===== config.mk =====
export PLATFORM = ihp-sg13g2
export DESIGN_NAME = iob_pwq
export DESIGN_NICKNAME = d
export VERILOG_FILES = /design/src/rtl/iob_pwq_pkg.sv /design/src/rtl/iob_pwq_ring.sv /design/src/rtl/iob_pwq.sv
export SDC_FILE = /design/constraint.sdc
export NUM_CORES = 1
export LEC_CHECK = 0
export BUFFER_PORTS_ARGS = -buffer_cell sg13g2_buf_4
export CELL_PAD_IN_SITES_DETAIL_PLACEMENT = 0
export CELL_PAD_IN_SITES_GLOBAL_PLACEMENT = 1
export CORE_MARGIN = 35
export CORE_UTILIZATION = 50
export CTS_CLUSTER_DIAMETER = 30
export CTS_CLUSTER_SIZE = 4
export DETAILED_ROUTE_END_ITERATION = 16
export HOLD_SLACK_MARGIN = 0.03
export MAX_ROUTING_LAYER = Metal4
export PLACE_DENSITY = 0.86
export SLEW_MARGIN = 25
export SYNTH_ARGS = -nofsm -noshare
export SYNTH_HDL_FRONTEND = slang
export SYNTH_SLANG_ARGS = --single-unit

===== constraint.sdc =====
create_clock -name CLK -period 1.35 [get_ports CLK]
set_input_delay 0 -clock CLK [delete_from_list [all_inputs] [get_ports CLK]]
set_output_delay 0 -clock CLK [all_outputs]
set_load 0.01 [all_outputs]

===== src/rtl/iob_pwq_pkg.sv =====
// iob_pkg -- shared types for the IOB posted-write queue.
//   iob_state_t : master-side FSM states (IDLE, REQ, ACT, CMPL)
//   pwq_entry_t : one queued posted write {A, D, BE}
//   pwqMerge()  : byte-lane merge of a new write into an existing entry
// The entry field widths are fixed here (A[23:1], 16-bit data), so iob_pwq
// and pwq_ring must keep AW/DW at these values.
package iob_pkg;

    localparam int PWQ_AW = 23;
    localparam int PWQ_DW = 16;

    typedef logic [PWQ_AW-1:0] pwq_addr_t;
    typedef logic [PWQ_DW-1:0] pwq_data_t;

    typedef enum logic [1:0] {IDLE, REQ, ACT, CMPL} iob_state_t;

    typedef struct packed {
        pwq_addr_t  A;
        pwq_data_t  D;
        logic [1:0] BE;
    } pwq_entry_t;

    // Lanes enabled in upd overwrite cur; the resulting BE covers both writes.
    function automatic pwq_entry_t pwqMerge(input pwq_entry_t cur, input pwq_entry_t upd);
        pwq_entry_t res;
        res = cur;
        if (upd.BE[0]) res.D[7:0]        = upd.D[7:0];
        if (upd.BE[1]) res.D[PWQ_DW-1:8] = upd.D[PWQ_DW-1:8];
        res.BE = cur.BE | upd.BE;
        return res;
    endfunction

endpackage


===== src/rtl/iob_pwq_ring.sv =====
// pwq_ring -- DEPTH-entry circular buffer holding posted writes.
// Ports:
//   clk, rstN            clock, asynchronous active-low reset
//   push, pushEntry      append an entry at the tail
//   pop                  drop the head entry
//   merge                fold pushEntry into the newest (tail) entry instead of appending
//   headEntry, tailEntry oldest / newest stored entry
//   empty                no entries stored
//   notFull              registered "room available" flag (drives PW_READY)
//   count                occupancy
module pwq_ring
    import iob_pkg::*;
#(
    parameter int DEPTH = 4
) (
    input  logic                       clk,
    input  logic                       rstN,
    input  logic                       push,
    input  logic                       pop,
    input  logic                       merge,
    input  pwq_entry_t                 pushEntry,
    output pwq_entry_t                 headEntry,
    output pwq_entry_t                 tailEntry,
    output logic                       empty,
    output logic                       notFull,
    output logic [$clog2(DEPTH+1)-1:0] count
);

    localparam int PW = $clog2(DEPTH);
    localparam int CW = $clog2(DEPTH+1);

    pwq_entry_t    mem [DEPTH];
    logic [PW-1:0] headPtr;
    logic [PW-1:0] tailPtr;
    logic [PW-1:0] lastPtr;
    logic [CW-1:0] countNext;

    // DEPTH is a power of two, so pointer arithmetic wraps on its own.
    assign lastPtr   = tailPtr - PW'(1);
    assign headEntry = mem[headPtr];
    assign tailEntry = mem[lastPtr];
    assign empty     = (count == '0);

    always_comb begin
        countNext = count;
        if (push && !pop)      countNext = count + CW'(1);
        else if (pop && !push) countNext = count - CW'(1);
    end

    // notFull is computed from the next occupancy, so a slot freed by a pop
    // only becomes visible to the producer one cycle later.
    always_ff @(posedge clk or negedge rstN) begin
        if (!rstN) begin
            headPtr <= '0;
            tailPtr <= '0;
            count   <= '0;
            notFull <= 1'b0;
        end else begin
            if (push) tailPtr <= tailPtr + PW'(1);
            if (pop)  headPtr <= headPtr + PW'(1);
            count   <= countNext;
            notFull <= (countNext != CW'(DEPTH));
        end
    end

    always_ff @(posedge clk) begin
        if (push)       mem[tailPtr] <= pushEntry;
        else if (merge) mem[lastPtr] <= pwqMerge(mem[lastPtr], pushEntry);
    end

endmodule


===== src/rtl/iob_pwq.sv =====
// iob_pwq -- posted-write queue in front of the IOB bus master.
// Posted writes are queued and drained in order; a non-posted request
// (read or write) is only issued once the queue is empty.
// Ports:
//   CLK, nRES                       clock, asynchronous active-low reset
//   PW_VALID/PW_READY, PW_A/D/BE    posted-write push
//   NP_VALID, NP_RW, NP_A/BE/D      non-posted request; NP_DONE/NP_BERR completion
//   IOREQ, IORW, IOA, IOD, IOLDS, IOUDS   request to the IOB master
//   IOACT, IODONE, IOBERR           master handshake (already in CLK domain)
//   COUNT, ERR, ERR_CLR             occupancy, sticky posted-write error, clear
// Build option: define IOB_PWQ_MERGE_EN to merge a push into the tail entry
// when the addresses match and the tail is not being issued.
module iob_pwq
    import iob_pkg::*;
#(
    parameter int DEPTH = 4,
    parameter int AW    = 23,
    parameter int DW    = 16
) (
    input  logic                       CLK,
    input  logic                       nRES,
    input  logic                       PW_VALID,
    output logic                       PW_READY,
    input  logic [AW-1:0]              PW_A,
    input  logic [DW-1:0]              PW_D,
    input  logic [1:0]                 PW_BE,
    input  logic                       NP_VALID,
    input  logic                       NP_RW,
    input  logic [AW-1:0]              NP_A,
    input  logic [1:0]                 NP_BE,
    input  logic [DW-1:0]              NP_D,
    output logic                       NP_DONE,
    output logic                       NP_BERR,
    output logic                       IOREQ,
    output logic                       IORW,
    output logic [AW-1:0]              IOA,
    output logic [DW-1:0]              IOD,
    output logic                       IOLDS,
    output logic                       IOUDS,
    input  logic                       IOACT,
    input  logic                       IODONE,
    input  logic                       IOBERR,
    output logic [$clog2(DEPTH+1)-1:0] COUNT,
    output logic                       ERR,
    input  logic                       ERR_CLR
);

    localparam int CW = $clog2(DEPTH+1);

    iob_state_t state;
    pwq_entry_t pushEntry;
    pwq_entry_t headEntry;
    pwq_entry_t tailEntry;
    logic       empty;
    logic       npSel;
    logic       berrLat;
    logic       bypassPop;
    logic       pop;
    logic       push;
    logic       mergeHit;
    logic       tailLocked;
    logic       errSet;

    assign pushEntry = '{A: pwq_addr_t'(PW_A), D: pwq_data_t'(PW_D), BE: PW_BE};

    // An entry with no byte enables has nothing to write: drop it from IDLE.
    assign bypassPop = (state == IDLE) && !empty && (headEntry.BE == 2'b00);
    assign pop       = bypassPop || ((state == CMPL) && !npSel);

    // With one entry left, the tail is the head; it must not change while
    // it is on the bus or being dropped.
    assign tailLocked = (COUNT == CW'(1)) && (bypassPop || ((state != IDLE) && !npSel));

`ifdef IOB_PWQ_MERGE_EN
    assign mergeHit = PW_VALID && !empty && !tailLocked && (tailEntry.A == pwq_addr_t'(PW_A));
`else
    logic unusedTail;
    logic unusedLock;
    assign unusedTail = ^tailEntry;
    assign unusedLock = tailLocked;
    assign mergeHit   = 1'b0;
`endif

    assign push   = PW_VALID && PW_READY && !mergeHit;
    assign errSet = (state == CMPL) && !npSel && berrLat;

    pwq_ring #(.DEPTH(DEPTH)) uRing (
        .clk       (CLK),
        .rstN      (nRES),
        .push      (push),
        .pop       (pop),
        .merge     (mergeHit),
        .pushEntry (pushEntry),
        .headEntry (headEntry),
        .tailEntry (tailEntry),
        .empty     (empty),
        .notFull   (PW_READY),
        .count     (COUNT)
    );

    always_ff @(posedge CLK or negedge nRES) begin
        if (!nRES) begin
            state   <= IDLE;
            npSel   <= 1'b0;
            berrLat <= 1'b0;
            IOREQ   <= 1'b0;
            IORW    <= 1'b1;
            IOA     <= '0;
            IOD     <= '0;
            IOLDS   <= 1'b0;
            IOUDS   <= 1'b0;
            NP_DONE <= 1'b0;
            NP_BERR <= 1'b0;
            ERR     <= 1'b0;
        end else begin
            NP_DONE <= 1'b0;
            case (state)
                IDLE: begin
                    // Posted writes always win; NP waits for an empty queue.
                    if (!empty) begin
                        if (headEntry.BE != 2'b00) begin
                            IOREQ <= 1'b1;
                            IORW  <= 1'b0;
                            IOA   <= AW'(headEntry.A);
                            IOD   <= DW'(headEntry.D);
                            IOLDS <= headEntry.BE[0];
                            IOUDS <= headEntry.BE[1];
                            npSel <= 1'b0;
                            state <= REQ;
                        end
                    end else if (NP_VALID) begin
                        IOREQ <= 1'b1;
                        IORW  <= NP_RW;
                        IOA   <= NP_A;
                        IOD   <= NP_D;
                        IOLDS <= NP_BE[0];
                        IOUDS <= NP_BE[1];
                        npSel <= 1'b1;
                        state <= REQ;
                    end
                end
                REQ: begin
                    if (IOACT) begin
                        IOREQ <= 1'b0;
                        state <= ACT;
                    end
                end
                ACT: begin
                    if (IODONE) begin
                        berrLat <= IOBERR;
                        if (npSel) begin
                            NP_DONE <= 1'b1;
                            NP_BERR <= IOBERR;
                        end
                        state <= CMPL;
                    end
                end
                default: state <= IDLE;
            endcase
            // A new error outranks a simultaneous clear.
            ERR <= errSet || (ERR && !ERR_CLR);
        end
    end

endmodule


# [Yosys cells after proc, flatten, opt, wreduce, memory -nomap -nowiden]
# Memory sizes are Yosys's and may differ from the RTL's.
# Cells that the tools add are included.
# Widths: inputs -> output; s select.
[classes] addsub=4 multipliers=0 n_div=0 n_lt_le_gt_ge=0 eq_ne=9 n_shift=0 muxes=34 bitwise=0 reduce_logical=26
[op_table] operator="$mux 23" n=3
[op_table] operator="$mux 16" n=3
[op_table] operator="$mux 1" n=19
[op_table] operator="$mux 2" n=5
[op_table] operator="$logic_and 1x1->1" n=8
[op_table] operator="$reduce_and 4->1" n=2
[op_table] operator="$mux 3" n=2
[op_table] operator="$ne 2x2->1 const B" n=3
[op_table] operator="$ne 3x3->1 const B" n=2
[op_table] operator="$pmux 2 s3" n=1
[op_table] operator="$reduce_and 3->1" n=2
[op_table] operator="$reduce_bool 2->1" n=3
[op_table] operator="$logic_not 1->1" n=5
[op_table] operator="$add 2x1->2 const B" n=2
[op_table] operator="$eq 2x2->1 const B" n=2
[op_table] operator="$logic_not 2->1" n=2
[op_table] operator="$add 3x1->3 const B" n=1
[op_table] operator="$logic_not 3->1" n=1
[op_table] operator="$ne 3x2->1 const B" n=1
[op_table] operator="$sub 3x1->3 const B" n=1
[op_table] operator="$eq 2x1->1 const B" n=1
[op_table] operator="$logic_or 1x1->1" n=2
[op_table] operator="$pmux 1 s2" n=1
[op_table] operator="$reduce_and 2->1" n=1
[word_totals] regBits=58 latch_bits=0 ram_bits=164 mem_bits_ro=0 inputBits=91 out_inout_bits=50 n_memories=1
[mem_list] name="uRing.mem" depth=4 word_bits=41 read_ports=1 rd_clocked_by_memory_dff=0 write_ports=1 line_no="iob_pwq_ring.sv:32" source="pwq_entry_t mem [DEPTH];"

# [Longest topological paths before layout]
# Gate-level depths: netlist of the first run.
[depth] ltp_word=9 depth_mapped=9 mapped_depth_nobuf=5

# [Modules after synthesis]
# Synthesis of the first run repeated with hierarchy kept, for this count alone.
[unflattened] cells_unflattened=889 area_unflattened_um2=21337.3
[by_module_without_submodules] mod="pwq_ring" instances=1 cells_each=720 area_per_inst_um2=16819.5
[by_module_without_submodules] mod="iob_pwq" instances=1 cells_each=169 area_per_inst_um2=4517.9

# [Worst setup path after synthesis of the first run]
# No wires, ideal clock.
[synth_path] path_kind="reg-to-reg" start="reg uRing.headPtr[0]" end="reg IOA[21]" arrival_ns=1.083 t_required_ns=1.228 slack_ns=0.145 path_stages_with_launch=6 cell_sequence="dfrbpq_1 > buf_8 > buf_1 > mux4_1 > mux2_1 > mux2_1"
[synth_between] elab_chain_len=4 elab_cells_between_ends=6 classes_between="mux (2); reduce/logical (3); memory (1)"
[synth_rtl] item="from (decl)" line_no="iob_pwq_ring.sv:33" source="logic [PW-1:0] headPtr;"
[synth_rtl] item="from (signal assigned)" line_no="iob_pwq_ring.sv:60" source="if (pop) headPtr <= headPtr + PW'(1);"
[synth_rtl] item="$mem_v2 4x41 (*)"
[synth_rtl] item="$reduce_bool 2->1" line_no="iob_pwq.sv:121" source="if (headEntry.BE != 2'b00) begin"
[synth_rtl] item="$reduce_bool 2->1 (no line)"
[synth_rtl] item="$reduce_and 3->1 (no line)"
[synth_rtl] item="to (signal assigned)" line_no="iob_pwq.sv:124" source="IOA <= AW'(headEntry.A);"
[synth_rtl] item="to (decl)" line_no="iob_pwq.sv:36" source="output logic [AW-1:0] IOA,"
# Mark *: on every way between the ends. The rest lies on a longest branch, timed or not. The select of a mux whose other input is x is not followed.
# A chain may end at the register's enable or synchronous reset.

# [Worst setup path in the final report of the first run]
[layout_path] start="mem uRing.mem[1][1] (netlist name)" end="reg IOD[7]"
[layout_between] elab_chain_len=4
[layout_rtl] item="from (decl)" line_no="iob_pwq_ring.sv:32"
[layout_rtl] item="$mem_v2 4x41"
[layout_rtl] item="$reduce_bool 2->1" line_no="iob_pwq.sv:121"
[layout_rtl] item="$reduce_bool 2->1 (no line)"
[layout_rtl] item="$reduce_and 3->1 (no line)"
[layout_rtl] item="to (signal assigned)" line_no="iob_pwq.sv:125" source="IOD <= DW'(headEntry.D);"
[layout_rtl] item="to (decl)" line_no="iob_pwq.sv:37" source="output logic [DW-1:0] IOD,"
# No other way between the ends.

==> flow_summary_export.csv, run 1 <==
group,metric,value,unit
outcome,status,"finished with violations",
outcome,violations,"max-fanout violations",
logic_synthesis,synth_cells,618,
placement,place_hpwl,27700,um
finish,final_nets,1229,
pwr,p_switching,0.00827,W
grt,antenna_found_initial,0,
setup_path,reg2reg_from,"uRing.mem[1][1]$_DFFE_PP_",
setup_path,crit_buf_inv,2,
finish,post_layout_nonfiller_instances,1183,
setup_path,critical_path_class,"reg -> reg",
setup_path,reg2reg_depth,7,
logic_synthesis,syn-cell-area,0.0182,mm^2
setup_path,cp_slowest_cell,"dfrbpq_1",
logic_synthesis,yosysWarnings,1,
pwr,clock_power_share,0.353,
grt,grtUsagemetal4,0.00286,
logic_synthesis,avgSynthCellArea,29.4,um^2
clocking,cts_buffers,82,
logic_synthesis,synth_area_leaders,"dfrbpq_1 (60%), mux2_1 (25%), mux4_1 (8.6%)",
sta,finalCriticalPeriod,1.29,ns
floorplan,n_tap_cell,0,
logic_synthesis,ys_ff_latch,222,
detailed_routing,drt-initial-drc-count,299,
detailed_routing,vias,6742,
sta,drv_fanout,1,
pwr,powerDensity,1400,mW/mm^2
clocking,cts.sinks,222,
sta,fin_crit_sh,0.959,
placement,pre_cts_ws,-0.0126,ns
floorplan,dieArea,0.0679,mm^2
finish,fillerInstances,1129,
clocking,clkTransAtPathRegs,0.02,ns
detailed_routing,dr.pass1.iters,4,
grt,grt_overflow_total,0,
pwr,swShare,0.213,
sta,setup-violations-final,0,
flow_run,drv_cap,0,
setup_path,crit_family,"multiplexers",
pwr,p_int,0.0306,W
placement,gp_congestion,0.685,
hold_path,hold_class,"in -> reg",
logic_synthesis,synthDistinctLibCells,29,
grt,track_usage,0.108,
floorplan,rows,49,
clocking,clk_path_buf_depth,3,
floorplan,ioPinCount,141,
sta,max_slew_margin,0.902,
grt,grt_pass1_wl,60900,um
setup_path,cp_num_cells,7,
clocking,cts.htree.levels,4,
setup_path,crit_chain,"mux4_1 > or2_1 > o21ai_1 > nor3_2 > buf_8 > buf_8 > mux2_1",
sta,slew_viol_final,0,
setup_path,crit_required,1.62,ns
clocking,cts_tree,"done",
sta,worst-slew-pin-transition,0.247,ns
placement,dp.cells,958,
placement,io_buffers,140,
finish,seq_area,0.0109,mm^2
setup_path,crit_path_max_incr_delay,0.22,ns
detailed_routing,drc,0,
sta,fin_skew,0.00862,ns
finish,multiInputGateArea,0.00670,mm^2
setup_path,cp_max_fo,6,
grt,grt_pass1_vias,7526,
sta,holdWs,0.173,ns
pwr,max-vdd-ir-drop,24.1,mV
finish,diodes,0,
setup_path,cp_data_arrival_time,1.56,ns
sta,fmax,0.772,GHz
grt,grt_max_degree,17,
logic_synthesis,ys_seq_area_frac,0.599,
pwr,seq_power_share,0.384,
floorplan,start_util,0.516,
floorplan,design.core.area,0.0352,mm^2
pwr,p_comb_frac,0.262,
setup_path,startpoint,"uRing.mem[1][1]$_DFFE_PP_",
logic_synthesis,yosysTopAreaCellShare,0.599,
detailed_routing,drt_wl_total,40700,um
grt,grt_busiest_layer,"Metal2",
sta,fin_ws,0.0554,ns
pwr,leakagePower,803,nW
hold_path,hold_start,"ERR_CLR",
setup_path,cp_common_cell,"buf_8",
finish,area_growth,53.2,%
detailed_routing,viasPerCell,5.70,
floorplan,die_h,261,um
hold_path,holdPathStages,4,
logic_synthesis,yosys.area.top_type,"dfrbpq_1",
detailed_routing,postRouteAntennaNets,0,
pwr,finalPower,0.0389,W
detailed_routing,wl_per_cell,34.4,um
clocking,clk_latency,0.40,ns
finish,drive_gt1_frac,0.254,
grt,use_metal2,0.201,
grt,grt_use_metal3,0.118,
setup_path,end_kind,"register",
floorplan,fp.dieW,261,um
clocking,cts_root_buffer,"buf_8",
sta,hold_viol_final,0,
setup_path,cp-start-kind,"register",
[Yosys cell counts (all sizes together)]
cell    number
a21o         3
a21oi        1
a22oi        1
and2         1
and3         3
buf         44
dfrbpq     222
inv          5
mux2       251
mux4        41
nand2        5
nand2b       4
nand3        5
nand3b       2
nand4        1
nor2         4
nor2b        1
nor3         7
nor4         1
o21ai        5
or2          2
tiehi        1
xnor2        7
xor2         1
[logic make-up (layout without fill, tap and decap cells)]
kind of cell           count (synthesis)  count (layout)  synth area share
other                                  1             164          0.000400
flip-flops                           222             222             0.599
multiplexers                         292             292             0.337
buffers and inverters                 49             451            0.0325
AND/OR/NAND/NOR                       36              36            0.0191
XOR/XNOR                               8               8           0.00639
AO/OA/AOI/OAI                         10              10           0.00599
[worst paths after layout]
| kind | to | slack, ns |
|---|---|---|
| worst max-delay path | IOD[7]$_DFFE_PN0P_ | 0.06 |
| worst max register to register | IOD[7]$_DFFE_PN0P_ | 0.06 |
| min in group asynchronous | IOD[9]$_DFFE_PN0P_ | 0.20 |
| worst min-delay path | ERR$_DFF_PN0_ | 0.17 |
| max in group asynchronous | IOA[21]$_DFFE_PN0P_ | 0.66 |
| worst min register to register | IOREQ$_DFFE_PN0P_ | 0.31 |
[flip-flops by register name, indices dropped and copies added, names as in the netlist, 2 cells and up]
signal and flops:
uRing.headPtr 2, uRing.tailPtr 2, uRing.mem 164, state 2, IOD 16, IOA 23, uRing.count 3
[cells in the final DEF, fill, tap and decap left out, drive strengths merged]
cell,synthesis,layout
a21o,3,3
nand2b,4,4
nor2,4,4
and3,3,3
nand3,5,5
nor3,7,7
o21ai,5,5
nor4,1,1
a21oi,1,1
nand4,1,1
a22oi,1,1
tiehi,1,164
nor2b,1,1
and2,1,1
xor2,1,1
dfrbpq,222,222
nand3b,2,2
nand2,5,5
inv,5,37
xnor2,7,7
dlygate4sd3,0,89
mux4,41,41
buf,44,325
mux2,251,251
or2,2,2
[power by group through the flow]
stage               Sequential (W)  Clock, W  Combinational [W]
floorplan                   0.0145         0            0.00717
global placement            0.0147         0            0.00937
detailed placement          0.0149         0            0.00963
CTS                         0.0149    0.0137            0.00995
global route                0.0152    0.0141             0.0109
finish                      0.0149    0.0137             0.0102
[what timing repair did]
item	CTS	global route
hold buffers	89	0
setup endpoints to repair	11	106
pin swaps	0	4
gates resized for setup	2	17
setup buffers	0	7
hold endpoints to repair	235	0
[per-layer routing]
metal	vias up	wire [um]
Metal4	0	731
Metal1	3435	-
Metal3	94	16900
Metal5	-	0
Metal2	3213	23100
[worst reg2reg max path: stages (launching register included)]
cell and delay, ns:
dfrbpq_1 0.22, mux4_1 0.19, or2_1 0.10, o21ai_1 0.08, nor3_2 0.17, buf_8 0.14
buf_8 0.09, mux2_1 0.17
[through the flow]
stage	util	TNS [ns]	area [um^2]
after floorplan	-	0	19300
after global placement	0.615	-0.0133	21600
after detailed placement	0.615	-0.0584	21600
after CTS	0.786	-0.00381	27700
after global routing	0.790	-0.0535	27800
final	0.790	0	27800
[layout make-up]
cell class	count	area share
inverter	5	0.000979
multi-input combinational	346	0.241
tie	164	0.0428
clock buffer	97	0.157
timing repair buffer	317	0.160
sequential	222	0.391
clock inverter	32	0.00665
Note: power is estimated with default switching activity, not from simulation.
==> run 2: changes to the inputs <==
Settings changed: ABC_AREA from default to 1, CORE_UTILIZATION 50 to 46, PLACE_DENSITY 0.86 to 0.85.
==> run 2 against run 1 <==
Effect of this change:
- the run still ends with max-fanout violations unresolved
- clock power barely moved
- register-to-register slack worse by 0.02 ns
- design area rose by 6.3%
==> flow_summary_export.csv, run 2 <==
group,metric,value,unit
logic_synthesis,ys_seq_area_frac,0.560,
logic_synthesis,yosysWarnings,1,
grt,antenna_found_initial,0,
clocking,cts_buffers,91,
floorplan,die_h,276,um
setup_path,crit_required,1.61,ns
pwr,p_int,0.0283,W
logic_synthesis,synth_cells,1202,
grt,grt_max_degree,17,
floorplan,dieArea,0.0759,mm^2
pwr,powerDensity,1290,mW/mm^2
setup_path,critical_path_class,"reg -> reg",
logic_synthesis,yosysTopAreaCellShare,0.560,
setup_path,crit_chain,"buf_8 > nor2_2 > nor2b_2 > nand2_2 > nand2_2 > nor2b_2 > nand3_1 > and2_2 > nand2_2 > nor2_2 > buf_8 > buf_2 > nand2_1 > o21ai_1 > nor2_1",
setup_path,crit_path_max_incr_delay,0.19,ns
detailed_routing,drc,0,
clocking,clk_latency,0.39,ns
detailed_routing,drt-initial-drc-count,422,
setup_path,crit_family,"simple AND/OR/NAND/NOR gates",
sta,hold_viol_final,0,
logic_synthesis,yosys.area.top_type,"dfrbpq_1",
detailed_routing,vias,9518,
placement,placedInstanceArea,0.0232,mm^2
grt,grt_pass1_vias,9897,
clocking,clkTransAtPathRegs,0.02,ns
setup_path,cp_max_fo,8,
grt,track_usage,0.103,
detailed_routing,viasPerCell,5.20,
logic_synthesis,synth-main-ff-cell,"dfrbpq_1",
detailed_routing,wl_per_cell,23.9,um
clocking,cts.sinks,222,
finish,final_nets,1873,
grt,grt_overflow_total,0,
logic_synthesis,synthDistinctLibCells,28,
finish,layout_common_cells,"dfrbpq_1 (219), o21ai_1 (168), tiehi (164)",
finish,largest_reg_flops,164,
logic_synthesis,synth_area_leaders,"dfrbpq_1 (56%), o21ai_1 (7.8%), a21oi_1 (7.6%)",
outcome,status,"finished with violations",
sta,max_slew_margin,0.900,
finish,drive_gt1_frac,0.230,
detailed_routing,metal4_length,829,um
setup_path,cp-start-kind,"register",
finish,top_register,"uRing.mem",
placement,place_hpwl,32100,um
finish,finalCoreUtilization,0.718,
sta,rsz0062_at_grt,"yes",
finish,reg_top3,"uRing.mem (164), IOA (23), IOD (16)",
floorplan,n_tap_cell,0,
outcome,violations,"max-fanout violations",
floorplan,rows,53,
pwr,leakagePower,1020,nW
pwr,max-vdd-ir-drop,15.6,mV
sta,worst-slew-pin-transition,0.251,ns
hold_path,hold_class,"in -> reg",
floorplan,start_util,0.472,
pwr,seq_power_share,0.375,
setup_path,end_kind,"register",
sta,drv_fanout,1,
setup_path,cp_common_cell,"nand2_2",
clocking,cts.htree.levels,4,
pwr,clock_power_share,0.360,
sta,slew_viol_final,0,
pwr,swShare,0.261,
sta,fin_skew,0.00635,ns
pwr,p_switching,0.0100,W
detailed_routing,drt_wl_total,43700,um
detailed_routing,wl_metal2,23800,um
sta,fmax,0.761,GHz
flow_run,drv_cap,0,
placement,gp_congestion,0.662,
pwr,finalPower,0.0383,W
logic_synthesis,syn-cell-area,0.0194,mm^2
floorplan,ioPinCount,141,
finish,final_common_cell,"dfrbpq_1",
floorplan,design.core.area,0.0412,mm^2
setup_path,cp_slowest_cell,"dfrbpq_2",
detailed_routing,postRouteAntennaNets,0,
clocking,clk_path_buf_depth,3,
setup_path,cp_data_arrival_time,1.58,ns
finish,final_area,0.0296,mm^2
logic_synthesis,yosys-top-cells-count,"dfrbpq_1 (222), o21ai_1 (168), a21oi_1 (163)",
logic_synthesis,yosysMostFrequentCell,"dfrbpq_1",
finish,diodes,0,
clocking,cts_root_buffer,"buf_8",
pwr,p_comb_frac,0.264,
grt,grt_pass1_wl,67100,um
setup_path,crit_buf_inv,3,
logic_synthesis,avgSynthCellArea,16.2,um^2
sta,finalCriticalPeriod,1.31,ns
sta,fin_crit_sh,0.973,
logic_synthesis,ys_ff_latch,222,
floorplan,fp.dieW,276,um
detailed_routing,route.metal3.wl,19100,um
sta,setup-violations-final,0,
clocking,cts_tree,"done",
placement,io_buffers,140,
finish,area_growth,52.1,%
detailed_routing,dr.pass1.iters,4,
==> run 2: cell count changes after synthesis, moves of 50 or more <==
cell / change
buf_1: +50
a21oi_1: +163
nor2_1: +88
nand2_1: +131
mux2_1: -251
inv_1: +130
o21ai_1: +163
==> run 2: stage by stage <==
stage	hold WS, ns	setup WS [ns]	setup TNS [ns]	instances
floorplan	0.0737	0.0681	0	1365
global placement	0.148	-0.0173	-0.0316	1589
detailed placement	0.154	-0.0554	-0.500	1589
CTS	0.107	0.00249	0	1824
global route	0.124	-0.0576	-0.204	1830
finish	0.146	0.0367	0	1830
==> run 2: final timing paths <==
path	slack, ns	from	end	cells past startpoint
setup / recovery	0.04	uRing.headPtr[0]$_DFFE_PN0P_	IOUDS$_DFFE_PN0P_	15
hold / removal	0.15	NP_RW	IORW$_DFFE_PN1P_	3
setup reg to reg	0.04	uRing.headPtr[0]$_DFFE_PN0P_	IOUDS$_DFFE_PN0P_	15
hold reg to reg	0.28	uRing.mem[0][12]$_DFFE_PP_	uRing.mem[0][12]$_DFFE_PP_	2
max in group asynchronous	0.56	nRES	IOA[6]$_DFFE_PN0P_	4
min in group asynchronous	0.20	nRES	IOA[20]$_DFFE_PN0P_	2
==> run 2: area by class of cell <==
type                    count  area, um^2
tie cells                 164        1190
fillers                  1807       11600
flip-flops and latches    222       10900
clock buffers              97        4380
inverters                 137         757
repair buffers            406        5230
multi-input cells         760        6860
clock inverters            44         269
==> run 2: worst register-to-register path, stage delays in order, from the launching register on <==
cell and delay, ns:
dfrbpq_2 0.19, buf_8 0.08, nor2_2 0.06, nor2b_2 0.04, nand2_2 0.03, nand2_2 0.05
nor2b_2 0.06, nand3_1 0.12, and2_2 0.14, nand2_2 0.04, nor2_2 0.05, buf_8 0.10
buf_2 0.09, nand2_1 0.04, o21ai_1 0.05, nor2_1 0.06
==> run 2: cells by family after synthesis <==
kind of cell,share of synthesized area
other cells,0.000373
xor+xnor,0.00448
simple gates,0.162
compound gates,0.185
buf+inv,0.0880
flops,0.560
==> run 2: power by group through the flow <==
stage	logic, W	clock network [W]	registers, W
5_1_grt	0.0113	0.0142	0.0146
4_1_cts	0.00995	0.0139	0.0144
2_1_floorplan	0.00650	0	0.0142
3_5_place_dp	0.00957	0	0.0144
3_3_place_gp	0.00932	0	0.0143
6_report	0.0101	0.0138	0.0144
==> run 2: repair_timing <==
action | CTS | global route
pin swaps | 0 | 7
setup buffers | 3 | 6
hold buffers | 91 | 0
gates resized for setup | 9 | 26
endpoints found under the setup margin | 28 | 54
hold endpoints to repair | 224 | 0
gates cloned | 0 | 0
==> run 2: metal layers <==
metal   part of all wire  global-route usage
Metal2              0.54               0.182
Metal4             0.019             0.00161
Metal5                 0                   -
Metal3              0.44               0.120
==> run 3: changes to the inputs <==
Settings changed: BUFFER_PORTS_ARGS -buffer_cell sg13g2_buf_4 to -buffer_cell sg13g2_buf_2, SKIP_LAST_GASP from default to 1.
==> run 3 against run 2 <==
Effect of this change:
- the flow finishes with violations (max-fanout violations, negative setup slack)
- clock skew is 0.0076 ns higher
- cell count is 0.82% lower
- combinational power hardly changed
- critical endpoint is now IOA[14]$_DFFE_PN0P_
- largest cell class unchanged
- largest power group unchanged
==> flow_summary_export.csv, run 3 (synthesis gave the netlist of run 2 again) <==
group,metric,value,unit
sta,fin_skew,0.0140,ns
sta,rsz0062_at_grt,"yes",
sta,worst-slew-pin-transition,0.248,ns
sta,max_slew_margin,0.901,
setup_path,reg2reg_from,"uRing.headPtr[0]$_DFFE_PN0P_",
floorplan,design.core.area,0.0412,mm^2
sta,holdWs,0.113,ns
setup_path,cp_slowest_cell,"dfrbpq_2",
setup_path,cp_data_arrival_time,1.63,ns
finish,final_nets,1865,
detailed_routing,drt_wl_total,42300,um
setup_path,worstReg2RegEnd,"IOA[14]$_DFFE_PN0P_",
hold_path,hold_class,"in -> reg",
grt,grt_max_degree,17,
finish,reg_top3,"uRing.mem (164), IOA (23), IOD (16)",
detailed_routing,dr.pass1.iters,4,
pwr,finalPower,0.0381,W
detailed_routing,vias,9375,
grt,grt_pass1_wl,65400,um
sta,setup-violations-final,1,
finish,area_growth,48.6,%
setup_path,end_kind,"register",
floorplan,n_tap_cell,0,
clocking,clkTransAtPathRegs,0.02,ns
clocking,cts_buffers,89,
setup_path,r2r_setup_slack,-0.002,ns
finish,final_common_cell,"dfrbpq_1",
pwr,max-vdd-ir-drop,24.1,mV
outcome,violations,"max-fanout violations, negative setup slack",
pwr,leakagePower,1040,nW
grt,grt_overflow_total,0,
clocking,clk_latency,0.40,ns
finish,diodes,0,
finish,drive_gt1_frac,0.237,
floorplan,die_h,276,um
grt,grt_pass1_vias,9838,
finish,layout_common_cells,"dfrbpq_1 (221), buf_2 (181), o21ai_1 (168)",
clocking,cts_root_buffer,"buf_8",
detailed_routing,drt-initial-drc-count,406,
setup_path,crit_chain,"buf_1 > nor2_2 > nor2b_1 > nand2_2 > nand2_2 > nor2b_2 > nand3_1 > and2_2 > nand2_2 > nor2_2 > buf_8 > buf_4 > nor2_2 > a21oi_2",
grt,track_usage,0.0997,
sta,slew_viol_final,0,
clocking,cts_tree,"done",
sta,fin_ws,-0.00187,ns
sta,fmax,0.740,GHz
clocking,cts.htree.levels,4,
hold_path,holdPathStages,3,
floorplan,dieArea,0.0759,mm^2
setup_path,critical_path_class,"reg -> reg",
placement,gp_congestion,0.662,
sta,fin_crit_sh,1.00,
finish,top_register,"uRing.mem",
placement,io_buffers,140,
floorplan,start_util,0.472,
flow_run,drv_cap,0,
clocking,cts.sinks,222,
floorplan,fp.dieW,276,um
grt,antenna_found_initial,0,
detailed_routing,drc,0,
outcome,status,"finished with violations",
setup_path,crit_family,"simple AND/OR/NAND/NOR gates",
sta,hold_viol_final,0,
floorplan,rows,53,
placement,place_hpwl,31600,um
setup_path,reg2reg_depth,14,
setup_path,crit_path_max_incr_delay,0.21,ns
setup_path,crit_required,1.63,ns
sta,fin_tns_setup,-0.00187,ns
setup_path,cp_max_fo,8,
sta,drv_fanout,1,
detailed_routing,postRouteAntennaNets,0,
detailed_routing,wl_per_cell,23.3,um
clocking,clk_path_buf_depth,3,
setup_path,cp-start-kind,"register",
sta,finalCriticalPeriod,1.35,ns
pwr,powerDensity,1320,mW/mm^2
finish,fillerInstances,1892,
hold_path,hold_start,"NP_RW",
setup_path,crit_buf_inv,3,
floorplan,ioPinCount,141,
finish,largest_reg_flops,164,
hold_path,holdPathEnd,"IORW$_DFFE_PN1P_",
detailed_routing,viasPerCell,5.17,
-- run 3: cell types whose count changed in the layout (fill, tap and decap cells not counted) --
cell,before,now
buf_16,98,99
nor2_1,90,92
nor2b_1,0,1
buf_2,38,181
nor2_2,45,43
inv_2,16,20
inv_1,163,150
nor2b_2,2,1
buf_4,150,7
dfrbpq_1,219,221
dlygate4sd3_1,91,89
buf_8,15,25
dfrbpq_2,3,1
buf_1,111,96
-- run 3: cell type report --
type / count / area [um^2] / share of cell area
clock inverter: 35 / 225 / 0.00779
inverter: 137 / 758 / 0.0263
clock buffer: 97 / 4380 / 0.152
multi-input combinational: 760 / 6850 / 0.237
timing repair buffer: 400 / 4600 / 0.159
sequential: 222 / 10900 / 0.377
tie: 164 / 1190 / 0.0412
-- run 3: power by group --
group	internal [W]	switching [W]	total (W)
Combinational	0.00441	0.00557	0.00999
Clock	0.0104	0.00335	0.0138
Sequential	0.0133	0.00101	0.0143
-- run 3: worst max-delay path by stage --
stage | depth (start not counted) | endpoint | startpoint | slack [ns]
4_1_cts | 12 | IOA[1]$_DFFE_PN0P_ | uRing.headPtr[0]$_DFFE_PN0P_ | -0.001
3_5_place_dp | 9 | IOD[0]$_DFFE_PN0P_ | uRing.headPtr[0]$_DFFE_PN0P_ | -0.1
6_report | 14 | IOA[14]$_DFFE_PN0P_ | uRing.headPtr[0]$_DFFE_PN0P_ | -0.002
5_1_grt | 14 | IOUDS$_DFFE_PN0P_ | uRing.headPtr[0]$_DFFE_PN0P_ | -0.1
3_3_place_gp | 9 | IOD[0]$_DFFE_PN0P_ | uRing.headPtr[0]$_DFFE_PN0P_ | -0.07
2_1_floorplan | 14 | IOA[0]$_DFFE_PN0P_ | uRing.headPtr[0]$_DFFE_PN0P_ | 0.07
-- run 3: through the flow --
step	instances	cell area [um^2]	setup WS [ns]	utilization
after floorplan	1365	20600	0.0681	-
after global placement	1591	22600	-0.0708	0.550
after detailed placement	1591	22600	-0.0976	0.550
after CTS	1813	28700	-0.00108	0.698
after global routing	1815	28900	-0.0963	0.702
final	1815	28900	-0.00187	0.702
-- run 3: metal layers --
layer	track usage	vias up	wire, um
Metal3	0.120	111	19100
Metal4	0.000111	0	538
Metal1	-	5119	-
Metal5	-	-	0
Metal2	0.173	4145	22700
-- run 3: timing repair --
item | in CTS | in global routing
endpoints found under the setup margin | 23 | 111
setup buffers | 1 | 2
hold buffers | 89 | 0
pin swaps | 0 | 1
gates cloned | 0 | 0
hold endpoints to repair | 237 | 0
gates resized for setup | 14 | 21
-- run 3: worst register-to-register path, stage by stage, from the launching register on --
cell and delay [ns]:
dfrbpq_2 0.21, buf_1 0.09, nor2_2 0.03, nor2b_1 0.07
nand2_2 0.06, nand2_2 0.04, nor2b_2 0.04, nand3_1 0.05
and2_2 0.12, nand2_2 0.05, nor2_2 0.09, buf_8 0.13
buf_4 0.15, nor2_2 0.05, a21oi_2 0.06
